**src/rtl/logic_unit_pkg.sv**
```systemverilog
// Shared types for the pipelined bitwise logic unit: operation encoding and its width.
package logic_unit_pkg;

  localparam int LOGIC_OP_W = 3;

  typedef enum logic [LOGIC_OP_W-1:0] {
    OP_AND  = 3'd0,
    OP_OR   = 3'd1,
    OP_XOR  = 3'd2,
    OP_NAND = 3'd3,
    OP_NOR  = 3'd4,
    OP_XNOR = 3'd5,
    OP_ANDN = 3'd6,
    OP_PASS = 3'd7
  } logic_op_e;

endpackage

```
**src/rtl/logic_unit_core.sv**
```systemverilog
// Combinational evaluator for the eight bitwise operations; no state, no carries.
module logic_unit_core
  import logic_unit_pkg::*;
#(
  parameter int WIDTH = 32
) (
  input  logic_op_e          op,
  input  logic [WIDTH-1:0]   a,
  input  logic [WIDTH-1:0]   b,
  output logic [WIDTH-1:0]   result
);

  always_comb begin
    result = '0;
    unique case (op)
      OP_AND:  result = a & b;
      OP_OR:   result = a | b;
      OP_XOR:  result = a ^ b;
      OP_NAND: result = ~(a & b);
      OP_NOR:  result = ~(a | b);
      OP_XNOR: result = ~(a ^ b);
      OP_ANDN: result = a & ~b;
      OP_PASS: result = a;
      default: result = '0;
    endcase
  end

endmodule

```
**src/rtl/logic_unit_pipe.sv**
```systemverilog
// Two-stage valid/ready pipelined bitwise logic unit. Define LOGIC_UNIT_FLAGS_EN to
// add the registered out_zero / out_parity result flags.
module logic_unit_pipe
  import logic_unit_pkg::*;
#(
  parameter int WIDTH = 32
) (
  input  logic                  clk,
  input  logic                  rst_n,
  input  logic                  in_valid,
  output logic                  in_ready,
  input  logic [LOGIC_OP_W-1:0] in_op,
  input  logic [WIDTH-1:0]      in_a,
  input  logic [WIDTH-1:0]      in_b,
  output logic                  out_valid,
  input  logic                  out_ready,
`ifdef LOGIC_UNIT_FLAGS_EN
  output logic                  out_zero,
  output logic                  out_parity,
`endif
  output logic [WIDTH-1:0]      out_result
);

  // Handshake: a beat transfers on a rising edge where valid & ready are both high.
  // Producers keep valid/payload until the transfer; ready may depend on the
  // consumer's ready combinationally (in_ready follows out_ready the same cycle).

  logic             s1_valid;
  logic_op_e        s1_op;
  logic [WIDTH-1:0] s1_a;
  logic [WIDTH-1:0] s1_b;
  logic             s2_valid;
  logic [WIDTH-1:0] s2_result;
  logic [WIDTH-1:0] core_result;
  logic             s1_load;
  logic             s2_load;

  // A stage may load when it is empty or its contents move on this cycle.
  assign s2_load  = !s2_valid || out_ready;
  assign s1_load  = !s1_valid || s2_load;
  assign in_ready = s1_load;

  always_ff @(posedge clk or negedge rst_n) begin
    if (!rst_n) begin
      s1_valid <= 1'b0;
      s1_op    <= OP_AND;
      s1_a     <= '0;
      s1_b     <= '0;
    end else if (s1_load) begin
      s1_valid <= in_valid;
      if (in_valid) begin
        s1_op <= logic_op_e'(in_op);
        s1_a  <= in_a;
        s1_b  <= in_b;
      end
    end
  end

  logic_unit_core #(
    .WIDTH (WIDTH)
  ) u_core (
    .op     (s1_op),
    .a      (s1_a),
    .b      (s1_b),
    .result (core_result)
  );

  always_ff @(posedge clk or negedge rst_n) begin
    if (!rst_n) begin
      s2_valid  <= 1'b0;
      s2_result <= '0;
    end else if (s2_load) begin
      s2_valid <= s1_valid;
      if (s1_valid) s2_result <= core_result;
    end
  end

`ifdef LOGIC_UNIT_FLAGS_EN
  logic s2_zero;
  logic s2_parity;

  // Flags travel with the result so they share its stall behaviour.
  always_ff @(posedge clk or negedge rst_n) begin
    if (!rst_n) begin
      s2_zero   <= 1'b0;
      s2_parity <= 1'b0;
    end else if (s2_load && s1_valid) begin
      s2_zero   <= ~|core_result;
      s2_parity <= ^core_result;
    end
  end

  assign out_zero   = s2_zero;
  assign out_parity = s2_parity;
`endif

  assign out_valid  = s2_valid;
  assign out_result = s2_result;

endmodule

```
**config.mk**
```make
export PLATFORM = ihp-sg13g2
export DESIGN_NAME = logic_unit_pipe
export DESIGN_NICKNAME = d
export VERILOG_FILES = /design/src/rtl/logic_unit_pkg.sv /design/src/rtl/logic_unit_core.sv /design/src/rtl/logic_unit_pipe.sv
export SDC_FILE = /design/constraint.sdc
export NUM_CORES = 1
export LEC_CHECK = 0
export ABC_AREA = 1
export BUFFER_PORTS_ARGS = -buffer_cell sg13g2_buf_2
export CAP_MARGIN = 20
export CORE_ASPECT_RATIO = 0.5
export CORE_MARGIN = 20
export CORE_UTILIZATION = 35
export CTS_CLUSTER_SIZE = 6
export DETAILED_ROUTE_END_ITERATION = 7
export GPL_TIMING_DRIVEN = 0
export PLACE_DENSITY = 0.59
export SYNTH_ARGS = -nofsm -noshare
export SYNTH_HDL_FRONTEND = slang
export SYNTH_SLANG_ARGS = --single-unit
```
**constraint.sdc**
```tcl
create_clock -name clk -period 0.8 [get_ports clk]
set_input_delay 0.08 -clock clk [delete_from_list [all_inputs] [get_ports clk]]
set_output_delay 0.08 -clock clk [all_outputs]
set_load 0.005 [all_outputs]
```
==> results.yml, run 1 <==
yosys:
  synth-seq-cells: 101
  synth_area_um2: 11100
  synth_fp_nets: 814
  synth_top_area_share: 0.444
  synth.avg_cell_area_um2: 15.0
  yosysUniqueCellTypes: 20
  yosysSeqAreaShare: 0.444
  synth_ff_type: "dfrbpq_1"
  synth_top_area_cell: "dfrbpq_1"
  synth_most_common_cell: "a21oi_1"
  syn_inst: 743
  synth_top_cells_by_area: "dfrbpq_1 (44%), nand2_2 (15%), a21oi_1 (13%)"
  yosys-top-cells-count: "a21oi_1 (162), nand2_2 (153), dfrbpq_1 (101), nor2_1 (100), inv_1 (65)"
  yosysWarnings: 1
cells_and_area:
  layout-drive-gt1-share: 0.538
  area_growth_pct: 52.8
  nets: 1093
  nFillCells: 1626
  diodes: 0
  final_cell_area_um2: 17000
placement:
  dpl-instance-area_um2: 13200
  dp_hpwl_um: 20800
  port-buffer-count: 104
  place_congestion: 0.469
timing:
  holdWs_ns: 0.153
  worst_pin_slew_ns: 0.271
  clock_skew_ns: 0.00548
  fin_crit_ns: 1.05
  drv_fanout: 1
  hold_viol: 0
  max_freq_mhz: 951
  fin_tns_setup_ns: -18.57
  fin_crit_sh: 1.31
  finalSetupViolations: 102
  worst_slack_ns: -0.251
  rsz0062_at_grt: "yes"
  finalMaxSlewViolations: 0
  relSlewSlack: 0.892
clock_tree:
  cts_root_buf: "buf_8"
  clkSlewWorstSetupHoldPaths_ns: 0.03
  clock_sinks: 101
  cts_made_buffers: 17
  cts_tree: "built"
  htreeDepth: 4
  clockBufferDepth: 2
  clk-insertion-delay-late_ns: 0.30
pwr:
  p_leak_nw: 1020
  max-vdd-ir-drop_mv: 26.2
  powerDensity_nw_per_um2: 1160
global_routing:
  grt_pass1_wl_um: 43700
  overflow: 0
  track_usage: 0.0786
  grt_max_degree: 17
  grt_pass1_vias: 5954
  antenna_found_initial: 0
worst_setup_path:
  crit_top_cell: "nand2_2"
  end_kind: "flop"
  slowest_delay_ns: 0.18
  crit_arrival_ns: 1.24
  reg2reg_depth: 10
  startpoint_type: "flop"
  crit_required_ns: 0.99
  crit_type: "flop to flop"
  cp_max_fo: 8
  crit_path_top_delay_cell: "dfrbpq_1"
  crit_chain: "buf_8 > nand2b_2 > buf_8 > buf_4 > buf_8 > a21oi_1 > nand2_2 > nand2_2 > nand2_2 > nand2_2"
routing:
  drt_wl_total_um: 28700
  ant_nets: 0
  drtIter0Drc: 257
  vias: 5587
  via_per_inst: 5.42
  drc_errors: 0
  wl_per_cell_um: 27.8
  first_pass_iters: 4
outcome:
  violations: "fanout limit, setup timing"
  status: "finished, violations left"
floorplan:
  dieArea_um2: 48600
  die_h_um: 166
  die_w_um: 292
  start_util: 0.366
  pin_count: 105
  core_area_um2: 30500
  rows: 32
  n_tap_cell: 0
worst_hold_path:
  hp-class: "input port to flop"
  hold_depth: 5
run:
  drv_cap: 0
worst max-delay path: cells and delay by family (launching register included):
kind	cells	cell delay, ns
flops	1	0.18
buf+inv	4	0.35
compound gates	1	0.10
simple gates	5	0.30
final timing paths:
kind | start | to | slack (ns)
max | s1_op[2]$_DFFE_PN0P_ | out_result[13]$_DFFE_PN0P_ | -0.25
min in group asynchronous | rst_n | out_result[17]$_DFFE_PN0P_ | 0.25
min reg2reg | out_result[11]$_DFFE_PN0P_ | out_result[11]$_DFFE_PN0P_ | 0.29
max in group asynchronous | rst_n | s1_a[5]$_DFFE_PN0P_ | 0.13
min | in_valid | s1_a[11]$_DFFE_PN0P_ | 0.15
max reg2reg | s1_op[2]$_DFFE_PN0P_ | out_result[13]$_DFFE_PN0P_ | -0.25
stage by stage:
step | instances | worst slack [ns] | power, mW | utilization
3_5_place_dp | 903 | -1.02 | 13.7 | 0.433
2_1_floorplan | 743 | -0.0747 | 12.0 | -
6_report | 1031 | -0.251 | 19.8 | 0.559
5_1_grt | 1031 | -0.305 | 20.6 | 0.559
4_1_cts | 1019 | -0.225 | 19.6 | 0.546
3_3_place_gp | 847 | -0.947 | 13.4 | 0.420
layout by cell type, fill, tap and decap left out:
cell type      synthesis  final
dfrbpq_2               0      2
buf_8                 28     48
dlygate4sd3_1          0     68
buf_16                 1     53
buf_2                  8    121
inv_4                  0      2
nand2_1               43     37
mux2_2                 2      2
nand3b_1               1      1
a21oi_2                0    112
nor2b_2                1      7
xnor2_1                1      1
inv_2                  2      1
nor2_2                30     38
o21ai_1                2      2
inv_1                 65     75
nor3_2                 1      1
a21oi_1              162     50
buf_1                  0     25
nor2_1               100     92
buf_4                  9      8
nor2b_1               32     26
nand2_2              153    159
dfrbpq_1             101     99
nand2b_2               1      1
cells by family after synthesis:
| kind of cell | synth area share |
|---|---|
| xor+xnor | 0.00130 |
| mux | 0.00358 |
| compound gates | 0.134 |
| buf+inv | 0.115 |
| flops | 0.444 |
| simple gates | 0.303 |
sequential cells by signal (all words and copies together), names as in the netlist:
| signal | cells |
|---|---|
| out_valid | 1 |
| s1_valid | 1 |
| s1_op | 3 |
| s1_a | 32 |
| s1_b | 32 |
| out_result | 32 |
layer usage:
layer,wire (µm),global-route usage,up-vias
Metal3,12000,0.123,89
Metal1,-,-,2983
Metal4,368,0,4
Metal5,12,0,-
Metal2,16300,0.200,2511
power by group:
| part | internal, mW | switching [mW] |
|---|---|---|
| Combinational | 3.45 | 2.96 |
| Clock | 3.04 | 1.63 |
| Sequential | 8.21 | 0.469 |
| Total | 14.7 | 5.06 |
area by class of cell:
cell class,instances,area (µm²),area share
multi-input combinational,529,5600,0.329
sequential,101,4950,0.291
timing repair buffer,264,4070,0.239
buffer,42,1230,0.0720
clock buffer,17,749,0.0440
inverter,67,377,0.0222
clock inverter,11,59.9,0.00352
timing repair:
item	4_1_cts	5_1_grt
setup endpoints to repair	126	116
endpoints found under the hold margin	68	0
hold buffers	68	0
pin swaps	9	8
gates resized for setup	185	45
setup buffers	24	19
Note: power is estimated with default switching activity, not from simulation.
==> inputs of run 2 (changes only) <==
- PLACE_DENSITY: 0.59 -> 0.65
- SKIP_CTS_REPAIR_TIMING: unset -> 1
==> results.yml, run 2 (synthesis gave the netlist of run 1 again) <==
pwr:
  p_seq_frac: 0.438
  p_sw_mw: 5.17
  p_total_mw: 19.9
  switching_share: 0.260
  max-vdd-ir-drop_mv: 17.0
  powerDensity_nw_per_um2: 1170
  p_comb_frac: 0.327
  p_int_mw: 14.7
  p_leak_nw: 1040
  p_clk_frac: 0.235
floorplan:
  die_h_um: 166
  core_area_um2: 30500
  n_tap_cell: 0
  dieArea_um2: 48600
  pin_count: 105
  start_util: 0.366
  rows: 32
  die_w_um: 292
routing:
  drtIter0Drc: 243
  ant_nets: 0
  first_pass_iters: 4
  drc_errors: 0
  via_per_inst: 5.53
  vias: 5683
  drt_wl_total_um: 29100
  wl_per_cell_um: 28.3
global_routing:
  grt_pass1_vias: 5503
  grt_pass1_wl_um: 40200
  grt_max_degree: 17
  track_usage: 0.0725
  overflow: 0
  antenna_found_initial: 0
placement:
  post-place-ws_ns: -0.952
  dp_hpwl_um: 21000
  post-place-cells: 905
  dpl-instance-area_um2: 13200
  place_congestion: 0.468
  port-buffer-count: 104
worst_setup_path:
  crit_arrival_ns: 1.26
  cp_max_fo: 8
  slowest_delay_ns: 0.19
  crit_path_top_delay_cell: "dfrbpq_2"
  end_kind: "flop"
  timing.rr.end: "out_result[22]$_DFFE_PN0P_"
  regToRegStartpoint: "s1_op[1]$_DFFE_PN0P_"
  crit_type: "flop to flop"
  crit_required_ns: 0.98
  startpoint_type: "flop"
  reg2reg_slack_ns: -0.28
  crit_chain: "buf_8 > nand2_2 > mux2_2 > buf_8 > buf_16 > buf_8 > a21oi_2 > nand2_2 > nand2_2"
  reg2reg_depth: 9
clock_tree:
  clkSlewWorstSetupHoldPaths_ns: 0.03
  htreeDepth: 4
  cts_tree: "built"
  clock_sinks: 101
  cts_root_buf: "buf_8"
  cts_made_buffers: 17
  clk-insertion-delay-late_ns: 0.31
  clockBufferDepth: 2
cells_and_area:
  diodes: 0
  final_common_cell: "nand2_2"
  fin_util: 0.560
  nFillCells: 1560
  final_cell_area_um2: 17100
  instances_no_fill: 1028
  nets: 1090
  area_growth_pct: 53.1
  layout-drive-gt1-share: 0.556
  final_cell_mix: "nand2_2 (170), a21oi_2 (116), buf_2 (112)"
worst_hold_path:
  hp-class: "input port to flop"
  min_from: "out_ready"
  hold_end: "s1_valid$_DFFE_PN0P_"
  hold_depth: 3
timing:
  clock_skew_ns: 0.0141
  relSlewSlack: 0.890
  finalSetupViolations: 102
  fin_crit_ns: 1.08
  finalMaxSlewViolations: 0
  hold_viol: 0
  drv_fanout: 1
  fin_crit_sh: 1.35
  rsz0062_at_grt: "yes"
  max_freq_mhz: 927
  worst_pin_slew_ns: 0.276
  worst_slack_ns: -0.278
outcome:
  violations: "fanout limit, setup timing"
  status: "finished, violations left"
run:
  drv_cap: 0
==> run 2: critical path, delay by kind of cell, from the launching register on <==
kind,cells,cell delay [ns]
buffers and inverters,4,0.35
AND/OR/NAND/NOR,3,0.19
multiplexers,1,0.16
flip-flops,1,0.19
AO/OA/AOI/OAI,1,0.07
==> run 2: final cells by class <==
type | instances | area (µm²) | share of cell area
Timing Repair Buffer | 261 | 3940 | 0.231
Buffer | 42 | 1270 | 0.0747
Inverter | 67 | 374 | 0.0219
Clock inverter | 11 | 59.9 | 0.00351
Sequential cell | 101 | 4950 | 0.290
Multi-Input combinational cell | 529 | 5710 | 0.335
Clock buffer | 17 | 749 | 0.0439
==> run 2: worst max-delay path by stage <==
stage                                      from                          to  depth (start not counted)
after global routing       s1_op[2]$_DFFE_PN0P_  out_result[19]$_DFFE_PN0P_                         11
after detailed placement  out_valid$_DFFE_PN0P_        s1_b[30]$_DFFE_PN0P_                          8
after CTS                  s1_valid$_DFFE_PN0P_        s1_b[30]$_DFFE_PN0P_                          8
final                      s1_op[1]$_DFFE_PN0P_  out_result[22]$_DFFE_PN0P_                          9
after floorplan            s1_op[1]$_DFFE_PN0P_  out_result[10]$_DFFE_PN0P_                          8
after global placement                    rst_n  out_result[26]$_DFFE_PN0P_                          1
==> run 2: through the flow <==
stage               hold slack, ns  TNS [ns]
floorplan                    0.161     -3.55
global placement             0.240    -93.71
detailed placement           0.242    -84.50
CTS                        -0.0758    -72.91
global route                0.0549    -23.63
finish                      0.0623    -19.48
==> run 2: layer usage <==
| metal | global-route usage | wire length [µm] | vias to the layer above |
|---|---|---|---|
| Metal1 | - | - | 2986 |
| Metal2 | 0.182 | 16400 | 2568 |
| Metal3 | 0.115 | 11900 | 129 |
| Metal4 | 0 | 750 | 0 |
| Metal5 | 0 | 0 | - |
==> run 2: power groups by stage <==
stage               combinational [mW]  clock, mW  sequential [mW]
floorplan                         3.35          0             8.64
global placement                  4.70          0             8.69
detailed placement                4.99          0             8.71
CTS                               5.01       4.75             8.66
global route                      6.99       4.88             8.80
finish                            6.51       4.67             8.71
==> inputs of run 3 (changes only) <==
- HOLD_SLACK_MARGIN: unset -> 0.15
- TNS_END_PERCENT: unset -> 1
==> results.yml, run 3 (synthesis gave the netlist of run 1 again) <==
outcome:
  status: "finished, violations left"
  violations: "fanout limit, setup timing"
cells_and_area:
  nets: 1084
  final_cell_area_um2: 16000
  layout-drive-gt1-share: 0.472
  final_common_cell: "nand2_2"
  instances_no_fill: 1022
  nFillCells: 1662
  diodes: 0
  final_cell_mix: "nand2_2 (161), buf_2 (124), a21oi_1 (104)"
  area_growth_pct: 43.8
floorplan:
  die_h_um: 166
  start_util: 0.366
  n_tap_cell: 0
  rows: 32
  dieArea_um2: 48600
  pin_count: 105
  core_area_um2: 30500
  die_w_um: 292
timing:
  rsz0062_at_grt: "yes"
  worst_pin_slew_ns: 0.277
  max_freq_mhz: 936
  worst_slack_ns: -0.269
  hold_viol: 0
  fin_crit_sh: 1.34
  finalSetupViolations: 102
  relSlewSlack: 0.890
  finalMaxSlewViolations: 0
  fin_crit_ns: 1.07
  drv_fanout: 1
  clock_skew_ns: 0.00398
  fin_tns_setup_ns: -20.66
pwr:
  p_sw_mw: 4.87
  max-vdd-ir-drop_mv: 46.6
  p_seq_frac: 0.453
  switching_share: 0.254
  p_leak_nw: 1070
  p_clk_frac: 0.242
  p_comb_frac: 0.305
  p_int_mw: 14.3
  powerDensity_nw_per_um2: 1190
routing:
  routed.top_layer: "Metal5"
  wl_metal2_um: 16300
  wl_metal4_um: 906
  first_pass_iters: 4
  ant_nets: 0
  drtIter0Drc: 414
  vias: 5753
  drc_errors: 0
  wl_per_cell_um: 27.3
  via_per_inst: 5.63
  drt_wl_total_um: 27900
  wl_metal3_um: 10700
worst_setup_path:
  end_kind: "flop"
  crit_type: "flop to flop"
  startpoint_type: "flop"
  crit_required_ns: 0.99
  cp_max_fo: 8
  crit_arrival_ns: 1.26
global_routing:
  grt_max_degree: 17
  track_usage: 0.0709
  grt_pass1_wl_um: 39300
  antenna_found_initial: 0
  grt_pass1_vias: 5399
  overflow: 0
clock_tree:
  clkSlewWorstSetupHoldPaths_ns: 0.03
  cts_tree: "built"
  htreeDepth: 4
  cts_made_buffers: 17
  clk-insertion-delay-late_ns: 0.30
  clock_sinks: 101
  clockBufferDepth: 2
  cts_root_buf: "buf_8"
run:
  drv_cap: 0
placement:
  post-place-cells: 904
  dp_hpwl_um: 20400
  dpl-instance-area_um2: 12800
  port-buffer-count: 104
  place_congestion: 0.468
worst_hold_path:
  hp-class: "input port to flop"
-- run 3: changes by cell type in the layout (fill, tap and decap cells not counted), sizes merged --
| cell | previous run | this run |
|---|---|---|
| buf | 252 | 245 |
| dlygate4sd3 | 68 | 69 |
-- run 3: worst paths after layout --
path | startpoint | to | slack [ns] | depth (start not counted)
min in group asynchronous | rst_n | out_result[4]$_DFFE_PN0P_ | 0.39 | 3
min | in_valid | s1_a[0]$_DFFE_PN0P_ | 0.19 | 6
max reg2reg | s1_op[2]$_DFFE_PN0P_ | out_result[9]$_DFFE_PN0P_ | -0.27 | 11
max in group asynchronous | rst_n | s1_b[29]$_DFFE_PN0P_ | 0.12 | 4
max | s1_op[2]$_DFFE_PN0P_ | out_result[9]$_DFFE_PN0P_ | -0.27 | 11
min reg2reg | out_result[7]$_DFFE_PN0P_ | out_result[7]$_DFFE_PN0P_ | 0.30 | 2
-- run 3: power by group through the flow --
stage / registers (mW) / clock network, mW / logic (mW)
3_5_place_dp: 8.71 / 0 / 4.75
3_3_place_gp: 8.69 / 0 / 4.49
2_1_floorplan: 8.64 / 0 / 3.15
5_1_grt: 8.77 / 4.86 / 6.33
6_report: 8.68 / 4.63 / 5.85
4_1_cts: 8.66 / 4.68 / 4.78
-- run 3: cell type report --
cell class                      instances  area, µm²  share of cell area
Clock inverter                         11       59.9             0.00374
Clock buffer                           17        749              0.0467
Sequential cell                       101       4950               0.309
Timing Repair Buffer                  252       3530               0.220
Multi-Input combinational cell        529       5270               0.329
Inverter                               67        368              0.0230
Buffer                                 45       1100              0.0685
-- run 3: worst max-delay path, stage by stage, from the launching register on --
cell and delay [ns]:
dfrbpq_1 0.19, buf_8 0.09, xnor2_1 0.09, nand2_2 0.11, buf_8 0.11, buf_16 0.07
buf_16 0.08, nand2_2 0.03, nand2_2 0.05, nand2_2 0.04, nand2_2 0.06, nand2_2 0.03
-- run 3: through the flow --
step                      total power, mW  hold slack (ns)  setup slack, ns  utilization
after CTS                            18.1          -0.0697           -0.776        0.445
final                                19.2            0.187           -0.269        0.526
after floorplan                      11.8            0.161          -0.0747            -
after global routing                 20.0            0.173           -0.325        0.526
after global placement               13.2            0.235           -0.852        0.405
after detailed placement             13.5            0.251           -0.761        0.419
-- run 3: layer usage --
layer / up-vias / global-route usage
Metal1: 2971 / -
Metal2: 2631 / 0.188
Metal3: 147 / 0.104
Metal4: 4 / 0.000794
Metal5: - / 0
